**config.mk**
```make
export PLATFORM = asap7
export DESIGN_NAME = alu_arbiter
export DESIGN_NICKNAME = d
export VERILOG_FILES = /design/src/rtl/alu_arbiter.sv
export SDC_FILE = /design/constraint.sdc
export NUM_CORES = 1
export LEC_CHECK = 0
export ABC_AREA = 1
export BUFFER_PORTS_ARGS = -buffer_cell BUFx2_ASAP7_75t_R
export CORE_MARGIN = 1
export CORE_UTILIZATION = 45
export CORNER = BC
export DETAILED_ROUTE_END_ITERATION = 10
export PLACE_DENSITY_LB_ADDON = 0.08
export SYNTH_ARGS = -nofsm -noshare
export SYNTH_HDL_FRONTEND = slang
export SYNTH_SLANG_ARGS = --single-unit
```
**constraint.sdc**
```tcl
# times in ps, capacitances in fF
create_clock -name clk -period 420 [get_ports clk]
set_clock_uncertainty 10 [all_clocks]
set_input_delay 42 -clock clk [delete_from_list [all_inputs] [get_ports clk]]
set_output_delay 42 -clock clk [all_outputs]
set_load 5 [all_outputs]
```
**src/rtl/alu_arbiter.sv**
```systemverilog
// Two-port round-robin arbiter/sequencer in front of the shared ALU.
// Latches the winner's op, pulses alu_start, waits for done or timeout, then acks the owner.
module alu_arbiter #(
  parameter int TIMEOUT = 32
) (
  input  logic       clk,
  input  logic       reset,
  input  logic       req0,
  input  logic       req1,
  input  logic [1:0] op0,
  input  logic [1:0] op1,
  input  logic [7:0] a0,
  input  logic [7:0] a1,
  input  logic [7:0] b0,
  input  logic [7:0] b1,
  output logic       ack0,
  output logic       ack1,
  output logic [7:0] res0,
  output logic [7:0] res1,
  output logic       err0,
  output logic       err1,
  output logic       alu_start,
  output logic [1:0] alu_opcode,
  output logic [7:0] alu_a,
  output logic [7:0] alu_b,
  input  logic [7:0] alu_result,
  input  logic       alu_done,
  output logic       busy
);

  typedef enum logic [1:0] {IDLE, LAUNCH, WAIT, RESP} state_t;

  localparam logic [7:0] CNT_LAST = 8'(TIMEOUT - 1);

  state_t     state;
  logic       last;
  logic       owner;
  logic [7:0] cnt;
  logic [7:0] res_q;
  logic       err_q;
  logic       win;

  // Contention goes to the port that was not served last.
  assign win = (req0 & req1) ? ~last : req1;

  always_ff @(posedge clk or negedge reset) begin
    if (!reset) begin
      state      <= IDLE;
      last       <= 1'b1;
      owner      <= 1'b0;
      cnt        <= '0;
      alu_start  <= 1'b0;
      alu_opcode <= '0;
      alu_a      <= '0;
      alu_b      <= '0;
      res_q      <= '0;
      err_q      <= 1'b0;
    end else begin
      alu_start <= 1'b0;
      case (state)
        IDLE: begin
          if (req0 | req1) begin
            owner      <= win;
            last       <= win;
            cnt        <= '0;
            alu_opcode <= win ? op1 : op0;
            alu_a      <= win ? a1 : a0;
            alu_b      <= win ? b1 : b0;
            alu_start  <= 1'b1;
            state      <= LAUNCH;
          end
        end
        // done may still be asserted from the previous op, so it is not looked at here
        LAUNCH: state <= WAIT;
        WAIT: begin
          cnt <= cnt + 8'd1;
          if (alu_done) begin
            res_q <= alu_result;
            err_q <= 1'b0;
            state <= RESP;
          end else if (cnt == CNT_LAST) begin
            res_q <= '0;
            err_q <= 1'b1;
            state <= RESP;
          end
        end
        RESP:    state <= IDLE;
        default: state <= IDLE;
      endcase
    end
  end

  // Response outputs are decoded from registered state only.
  always_comb begin
    ack0 = (state == RESP) & ~owner;
    ack1 = (state == RESP) &  owner;
    res0 = ack0 ? res_q : 8'h00;
    res1 = ack1 ? res_q : 8'h00;
    err0 = ack0 & err_q;
    err1 = ack1 & err_q;
    busy = (state != IDLE);
  end

endmodule

```
After elaboration in Yosys (flattened, before gate mapping)

Cells that the tools add are included.

Flip-flop bits (word level): 40
Latch bits: 0
Memory bits (writable): 0
Bits in read-only memories: 0
Bits of input ports: 49
Output and inout bits: 40
Logic and storage cells: 51
Memories: 0

Add/sub/neg operators: 1
$mul: 0
Divide/modulo/power cells: 0
Order comparisons: 0
Equality and inequality tests: 6
Shift operators: 0
Muxes and demuxes: 18
Bitwise logic cells: 8
Reduce and logical (&&, ||, !) cells: 8

Operator list:

| kind                | count |
|---|---|
| $mux 8              | 7 |
| $pmux 8 s2          | 1 |
| $add 8x1->8 const B | 1 |
| $eq 8x5->1 const B  | 1 |
| $mux 2              | 4 |
| $pmux 2 s4          | 1 |
| $reduce_and 2->1    | 4 |
| $reduce_bool 2->1   | 3 |
| $and 1x1->1         | 5 |
| $mux 1              | 5 |
| $eq 2x2->1 const B  | 2 |
| $ne 3x3->1 const B  | 1 |
| $eq 2x1->1 const B  | 1 |
| $logic_not 2->1     | 1 |
| $ne 2x2->1 const B  | 1 |
| $not 1->1           | 2 |
| $or 1x1->1          | 1 |

Depth between registers and ports, before layout

Gate-level depths: netlist (run 1).

Depth after elaboration: 4
Mapped depth: 6
Depth with buffers taken out: 6

Worst setup path before layout (run 1)

No wires, ideal clock.

Kind: reg2out
From: register state[1]
To: output err0
Data arrival time: 123.7 ps
Data required time: 368.0 ps
Path slack: 244.3 ps
Stages on the path, launching flop included: 5
Cells stage by stage: DFFASRHQNx1 > BUFx3 > NOR2x1 > BUFx2 > AND3x1

Longest elaborated chain between the ends: 3

RTL lines:

| item                   | RTL line | source |
|---|---|---|
| start, declared        | 35       | `state_t state;` |
| start signal, assigned | 48       | `state <= IDLE;` |
| start signal, assigned | 70       | `state <= LAUNCH;` |
| start signal, assigned | 74       | `LAUNCH: state <= WAIT;` |
| $eq 2x2->1             | 95       | `ack0 = (state == RESP) & ~owner;` |
| $and 1x1->1            | 95       |  |
| $and 1x1->1            | 99       | `err0 = ack0 & err_q;` |
| end, declared          | 20       | `output logic err0,` |

No other way between the ends.

Final worst setup path (run 1)

From: register state[1]
To: output res0[3]

Longest elaborated chain between the ends: 3

RTL lines:

| item          | RTL line | source |
|---|---|---|
| $eq 2x2->1    | 95       |  |
| $and 1x1->1   | 95       |  |
| $mux 8        | 97       | `res0 = ack0 ? res_q : 8'h00;` |
| end, declared | 18       | `output logic [7:0] res0,` |

No other way between the ends.

==> metrics.cfg, run 1 <==
[pwr]
pwr-share-comb_pct=55.0
internal-power_uw=426
ir_drop_uv=4700
powerDensity_nw_per_um2=18600
p_sw_share_pct=47.8
pwr-share-seq_pct=34.4
power_frac_clock_pct=10.6
p_sw_uw=391
leakagePower_nw=19.8

[route]
ant_nets=0
dr.pass1.iters=2
post_drt_wl_per_cell_um=1.55
dr.first_iter.drc_count=47
dr_wl_m3_um=304
wl_m2_um=247
via_per_inst=5.83
wl_um=675
drcViolationCount=0
wl_m4_um=78
via_count=2536

[setup_path]
rr_worst_depth=4
worst_ep_arrival_time_ps=218
worst_setup_path_start_kind=register
crit_type=register to output pin
crit_fanout=21
end_kind=output pin
cp.required_ps=368

[placement]
dpl_worst_slack_ps=182
place_congestion=0.523
port_buffers=88
dp_hpwl_um=513
placedCellCount=423
placed_cell_area_um2=43.0

[die]
die_width_um=10.7
die-area_um2=115
initial_core_util_pct=45.6
ioPinCount=89
core_um2=75.1
core.rowCount=32
die_y_um=10.7

[cells_and_area]
fillCellCount=431
drive_gt1_share_pct=31.8
stdcell_area_um2=44.0
mostFrequentLayoutCells=BUFx2 (97), DFFASRHQNx1 (40), TIEHIx1 (40), INVx1 (38), OAI21x1 (32)
multi_input_area_um2=15.9
final_cells=435
area.sequential_um2=15.2
syn2layout_area_growth_pct=28.7
final_common_cell=BUFx2
finalNetCount=419
diodes=0

[yosys]
yosys_warnings=1
syn_area_um2=34.2
syn-mean-instance-area_um2=0.141
ys_async_sr_fraction_pct=100
synth.distinct_cells=24
yosysSeqAreaShare_pct=44.3
ys_ff_latch=40
synth_ff_type=DFFASRHQNx1
syn-instance-count=243

[run_status]
status=finished, final reports clean

[cts]
clock_path_buffers=2
cts_tree=built
cts_buffers=5
numClockSinks=40
clockRootBuffer=BUFx2
cts.clk_slew.worst_paths_ps=28
cts_max_level=2
insertion_delay_ps=40

[sta]
tns_ps=0
setup_violations=0
fmax_mhz=3700
post-route-period-util_pct=64.4
finalHoldViolations=0
layout_min_cycle_time_ps=270
rsz0062_at_grt=no
maxSlewViolCount=0
tightestPinTransition_ps=195
max-slew-margin-rel_pct=39.0
setup_ws_ps=150

[worst_hold_path]
hold_depth=3
hp-class=primary input to register

[global_route]
grt_pass1_wl_mm=1.07
grt_max_degree=43
grtUsageTotal_pct=7.37
grt_overflow_total=0
grt_pass1_vias=2384

[job]
drv_cap=0

## area by class of cell
| class | instances | share of cell area, % |
|---|---|---|
| timing repair buffer | 92 | 15.2 |
| tap | 64 | 4.24 |
| tie | 40 | 3.97 |
| sequential | 40 | 34.4 |
| multi-input combinational | 150 | 36.1 |
| clock buffer | 7 | 1.62 |
| clock inverter | 1 | 0.166 |
| inverter | 41 | 4.24 |
## metal layers
layer	GRT usage (%)	part of all wire [%]
M2	16.2	37
M3	13.4	45
M5	3.53	6.8
M4	3.50	12
M6	0	0
M7	0	0
## cells in the mapped netlist, drive strengths merged, types with 2 or more instances
cell / number / share of area, %
AND2: 6 / 1.5
AND3: 19 / 4.9
AO21: 3 / 0.77
AOI21: 5 / 1.7
BUF: 11 / 3.7
DFFASRHQN: 40 / 44
INV: 41 / 5.5
NAND2: 29 / 7.8
NAND3: 2 / 0.94
NOR2: 30 / 8.2
OA21: 2 / 0.60
OAI21: 32 / 11
OAI22: 20 / 8.5
## per-stage QoR
| stage | total power [mW] | hold WS [ps] | util [%] |
|---|---|---|---|
| final | 0.817 | 2.10 | 58.6 |
| after global routing | 0.844 | 0.0481 | 58.6 |
| after CTS | 0.820 | 1.40 | 58.2 |
| after detailed placement | 0.736 | 28.8 | 57.2 |
| after global placement | 0.733 | 28.8 | 57.2 |
| after floorplan | 0.648 | 6.21 | - |
## flip-flops by register name, summed over array words and instances, names as in the netlist
| signal | flops |
|---|---|
| owner | 1 |
| alu_opcode | 2 |
| alu_a | 8 |
| res_q | 8 |
| alu_start | 1 |
| err_q | 1 |
| state | 2 |
| last | 1 |
| alu_b | 8 |
| cnt | 8 |
## worst paths after layout
kind                          start            end  slack (ps)
max                        state[1]        res0[3]         150
min                           a1[2]       alu_a[2]           2
max reg2reg                state[1]         cnt[2]         173
min reg2reg                alu_b[0]       alu_b[0]          29
max in group asynchronous     reset           last         326
min in group asynchronous     reset  alu_opcode[0]           5
## power groups by stage
stage	Clock [mW]	Sequential, mW	Combinational, mW
6_report	0.0864	0.281	0.449
5_1_grt	0.0915	0.285	0.468
4_1_cts	0.0872	0.282	0.451
3_5_place_dp	0	0.286	0.450
3_3_place_gp	0	0.285	0.447
2_1_floorplan	0	0.272	0.376
## worst max-delay path: stages (launching register included)
cell and delay (ps):
DFFASRHQNx1 65, NOR2x1 59, AND3x1 31, BUFx2 20
## what timing repair did
item | CTS | global route
hold buffers | 0 | 4
resized for setup | 0 | 0
setup buffers | 0 | 0
hold endpoints to repair | 0 | 4
## logic make-up after synthesis
family / after synthesis / share of synthesized area (%)
flip-flops: 40 / 44.3
buffers and inverters: 52 / 9.11
AND/OR/NAND/NOR: 87 / 23.5
AO/OA/AOI/OAI: 62 / 22.5
other: 1 / 0.128
XOR/XNOR: 1 / 0.468
Power figures use the tool's default switching activity.
==> run 2: changes to the inputs <==
--- a/config.mk
+++ b/config.mk
@@ -5,7 +5,7 @@
 export SDC_FILE = /design/constraint.sdc
 export NUM_CORES = 1
 export LEC_CHECK = 0
-export ABC_AREA = 1
+export ABC_AREA = 0
 export BUFFER_PORTS_ARGS = -buffer_cell BUFx2_ASAP7_75t_R
 export CORE_MARGIN = 1
 export CORE_UTILIZATION = 45
==> constraint.sdc (replaced) <==
# times in ps, capacitances in fF
create_clock -name clk -period 250 [get_ports clk]
set_clock_uncertainty 10 [all_clocks]
set_input_delay 25 -clock clk [delete_from_list [all_inputs] [get_ports clk]]
set_output_delay 25 -clock clk [all_outputs]
set_load 5 [all_outputs]
==> metrics.cfg, run 2 <==
[die]
die_width_um=10.7
initial_core_util_pct=47.0
die_y_um=10.7
die-area_um2=114
ioPinCount=89
core_um2=71.9
core.rowCount=31

[yosys]
synthTopCellsByCount=DFFASRHQNx1 (40), INVx1 (40), NOR2x1 (23)
syn_area_um2=33.8
yosys_warnings=1
syn-mean-instance-area_um2=0.151
ys_ff_latch=40
ys_async_sr_fraction_pct=100
yosys.area.top_type=DFFASRHQNx1
yosysSeqAreaShare_pct=44.9
synth.distinct_cells=27
synth_ff_type=DFFASRHQNx1
ys_top_cells_by_area=DFFASRHQNx1 (45%), AO211x2 (12%), OA211x2 (7.3%)
syn-instance-count=224
synth.top_cell.area_share_pct=44.9

[cts]
insertion_delay_ps=39
cts.repair.resized=0
clock_path_buffers=2
clockRootBuffer=BUFx2
numClockSinks=40
cts.clk_slew.worst_paths_ps=26
cts_max_level=2
cts_buffers=5
cts_tree=built

[route]
via_count=2712
via_per_inst=6.08
dr.pass1.iters=2
drcViolationCount=0
ant_nets=0
post_drt_wl_per_cell_um=1.59
dr.first_iter.drc_count=64
wl_um=710

[setup_path]
end_kind=output pin
cp_top_family=simple AND/OR/NAND/NOR gates
cp_num_buf_inv=2
crit_path_cell_trace=BUFx3 -> OR3x1 -> NOR2x1 -> BUFx2
worst_setup_path_start_kind=register
cpPeakStageDelay_ps=53
crit_slowest_cell=DFFASRHQNx1
crit_type=register to output pin
worst_ep_arrival_time_ps=203
crit_fanout=10
cp.required_ps=215

[sta]
finalHoldViolations=0
layout_min_cycle_time_ps=238
post-route-period-util_pct=95.1
tightestPinTransition_ps=144
maxSlewViolCount=0
hold_ws_ps=1.40
setup_ws_ps=12.2
fmax_mhz=4200
rsz0062_at_grt=no
tns_ps=0
setup_violations=0
max-slew-margin-rel_pct=55.0

[pwr]
pwr-share-seq_pct=34.2
p_sw_share_pct=42.8
internal-power_uw=770
finalPower_mw=1.35
pwr-share-comb_pct=55.6
ir_drop_uv=6640
leakagePower_nw=20.5
p_sw_uw=575
power_frac_clock_pct=10.3
powerDensity_nw_per_um2=29100

[cells_and_area]
diodes=0
drive_gt1_share_pct=54.2
final_cells=446
mostFrequentLayoutCells=BUFx2 (131), INVx1 (40), DFFASRHQNx1 (40), TIEHIx1 (40), NOR2x1 (23)
final_common_cell=BUFx2
syn2layout_area_growth_pct=37.0
finalNetCount=433

[global_route]
grt_max_degree=41
grt_pass1_wl_mm=1.13
grt_overflow_total=0
grt_pass1_vias=2611
grtUsageTotal_pct=7.73

[job]
drv_cap=0

[placement]
port_buffers=88
dp_hpwl_um=498
placedCellCount=401
place_congestion=0.523
dpl_worst_slack_ps=51.0

[run_status]
status=finished, final reports clean

[worst_hold_path]
hp-class=primary input to asynchronous set/reset pin

run 2: cell count changes in the layout (fill, tap and decap cells not counted), moves of 8 or more:
cell and change:
NAND2x1 -22, OA211x2 +21, OAI22x1 -17, AND3x1 -19
BUFx2 +34, AO211x2 +18, OA21x2 +18, OAI21x1 -30
AO32x1 +8
run 2: stage by stage:
stage               util (%)  instance area [um^2]
CTS                     63.7                  45.8
detailed placement      59.5                  42.8
global placement        59.5                  42.8
finish                  64.4                  46.3
global route            64.4                  46.3
floorplan                  -                  35.5
run 2: area by class of cell:
type | instances | area [um^2]
timing repair buffer | 132 | 9.71
sequential | 40 | 15.2
clock buffer | 7 | 0.714
tap | 62 | 1.81
inverter | 41 | 1.82
tie | 40 | 1.75
multi-input combinational | 124 | 15.3
fill | 423 | 25.6
run 2: layer usage:
layer / global-route usage [%] / up-vias / wire length (um)
M1: - / 1044 / -
M3: 16.2 / 174 / 345
M6: 0 / 0 / 0
M5: 2.51 / 0 / 36
M4: 4.76 / 45 / 90
M7: 0 / - / 0
M2: 14.4 / 1449 / 237
run 2: power by group through the flow:
stage / logic, mW / clock network [mW] / registers (mW)
5_1_grt: 0.778 / 0.149 / 0.467
3_5_place_dp: 0.735 / 0 / 0.467
4_1_cts: 0.750 / 0.142 / 0.460
6_report: 0.747 / 0.138 / 0.459
2_1_floorplan: 0.604 / 0 / 0.455
3_3_place_gp: 0.731 / 0 / 0.465
run 2: path summary, 6_finish.rpt:
| path | to | start | cells past startpoint | slack [ps] |
|---|---|---|---|---|
| max | res1[3] | state[1] | 4 | 12 |
| min | alu_a[3] | reset | 2 | 1 |
| max reg2reg | res_q[4] | cnt[0] | 5 | 47 |
| min reg2reg | cnt[5] | cnt[5] | 1 | 33 |
| max in group asynchronous | last | reset | 2 | 167 |
| min in group clk | alu_opcode[0] | op0[0] | 4 | 10 |
run 2: cell families after synthesis:
logic type | share of synthesized area, %
AOI/OAI and AO/OA | 32.8
xor gates and xnor gates | 1.42
buffers and inverters | 9.67
DFF | 44.9
other | 0.129
and+or+nand+nor | 11.1
run 2: timing repair:
action / CTS / global route
hold endpoints to repair: 46 / 7
hold buffers: 31 / 7
setup buffers: 0 / 0
==> run 3: changes to the inputs <==
--- a/config.mk
+++ b/config.mk
@@ -12,6 +12,8 @@
 export CORNER = BC
 export DETAILED_ROUTE_END_ITERATION = 10
 export PLACE_DENSITY_LB_ADDON = 0.08
+export RECOVER_POWER = 100
+export SLEW_MARGIN = 20
 export SYNTH_ARGS = -nofsm -noshare
 export SYNTH_HDL_FRONTEND = slang
 export SYNTH_SLANG_ARGS = --single-unit
==> metrics.cfg, run 3 (same netlist as run 2, synthesis figures left out) <==
[cells_and_area]
stdcell_area_um2=46.2
diodes=0
fillCellCount=427
drive_gt1_share_pct=53.4
syn2layout_area_growth_pct=36.6
final_core_util_pct=64.2
final_cells=446
final_common_cell=BUFx2
finalNetCount=433
mostFrequentLayoutCells=BUFx2 (133), INVx1 (40), DFFASRHQNx1 (40), TIEHIx1 (40), NOR2x1 (23)

[die]
ioPinCount=89
die-area_um2=114
die_y_um=10.7
core_um2=71.9
core.rowCount=31
initial_core_util_pct=47.0
die_width_um=10.7

[sta]
setup_ws_ps=18.2
hold_ws_ps=3.39
max-slew-margin-rel_pct=56.3
tns_ps=0
finalHoldViolations=0
rsz0062_at_grt=no
maxSlewViolCount=0
setup_violations=0
tightestPinTransition_ps=140
post-route-period-util_pct=92.7
layout_min_cycle_time_ps=232
fmax_mhz=4310

[cts]
cts_tree=built
clockRootBuffer=BUFx2
clock_path_buffers=2
insertion_delay_ps=39
cts.repair.resized=0
numClockSinks=40
cts_setup_buffers=0
cts.clk_slew.worst_paths_ps=26
cts_buffers=5
cts_max_level=2

[route]
drcViolationCount=0
dr_wl_m3_um=345
post_drt_wl_per_cell_um=1.59
wl_m4_um=90
ant_nets=0
dr.first_iter.drc_count=67
via_per_inst=6.08
via_count=2711
wl_m2_um=237
wl_um=709
dr.pass1.iters=2

[placement]
port_buffers=88
dp_hpwl_um=498
placedCellCount=401
place_congestion=0.523
placed_cell_area_um2=42.8
dpl_worst_slack_ps=51.0

[pwr]
powerDensity_nw_per_um2=29000
ir_drop_uv=6760
finalPower_mw=1.34
leakagePower_nw=20.3

[setup_path]
end_kind=output pin
cp.required_ps=215
crit_path_cell_trace=BUFx3 -> OR3x1 -> NOR2x1 -> BUFx2
cpPeakStageDelay_ps=49
r2r_start=state[1]
r2r_end=alu_a[1]
regToRegSetupSlack_ps=27
crit_end=res1[3]
crit_slowest_cell=OR3x1
crit_fanout=10
crit_type=register to output pin
worst_setup_path_start_kind=register
rr_worst_depth=5
worst_ep_arrival_time_ps=197
setup.worst_path.start=state[1]

[global_route]
grtUsageTotal_pct=7.73
grt_pass1_wl_mm=1.13
grt_max_degree=41
grt_overflow_total=0
grt_pass1_vias=2611

[run_status]
status=finished, final reports clean

[worst_hold_path]
hp-class=primary input to asynchronous set/reset pin

[job]
drv_cap=0

[run 3: changes by cell type in the layout (fill, tap and decap cells not counted)]
cell and change:
NAND2x1 +1, BUFx2 +2, BUFx3 -2, AO21x1 +2, AO21x2 -2, NAND2x2 -1
[run 3: timing repair]
action | in CTS | in global routing
hold endpoints to repair | 46 | 7
hold buffers | 31 | 7
setup endpoints to repair | 0 | 0
[run 3: worst min-delay path by stage]
stage | endpoint | cells after the start | slack (ps)
finish | alu_a[3] | 2 | 3
global route | alu_a[3] | 2 | 6
CTS | res_q[6] | 3 | 0.08
detailed placement | res_q[6] | 2 | 32
global placement | res_q[6] | 2 | 32
floorplan | last | 0 | -11
[run 3: final cells by class]
cell class,instances,area [um^2],share of cell area (%)
multi-input combinational,124,15.2,33.0
sequential,40,15.2,32.8
timing repair buffer,132,9.68,21.0
inverter,41,1.82,3.95
tap,62,1.81,3.92
tie,40,1.75,3.79
clock buffer,7,0.714,1.55
[run 3: routing by layer]
layer	vias up	GRT usage (%)	part of all wire (%)
M2	1442	14.4	33
M6	0	0	0
M5	0	2.51	5.1
M3	180	16.2	49
M4	45	4.76	13
M7	-	0	0
M1	1044	-	-
[run 3: power by group]
group	total (mW)	switching, mW	internal, mW	leakage (nW)
logic	0.744	0.426	0.318	15.2
registers	0.457	0.0715	0.385	4.60
clock network	0.138	0.0755	0.0629	0.522
[run 3: critical path, delay by kind of cell (launching register included)]
family	cells	cell delay, ps
and+or+nand+nor	2	63
DFF	1	48
buffers and inverters	2	44
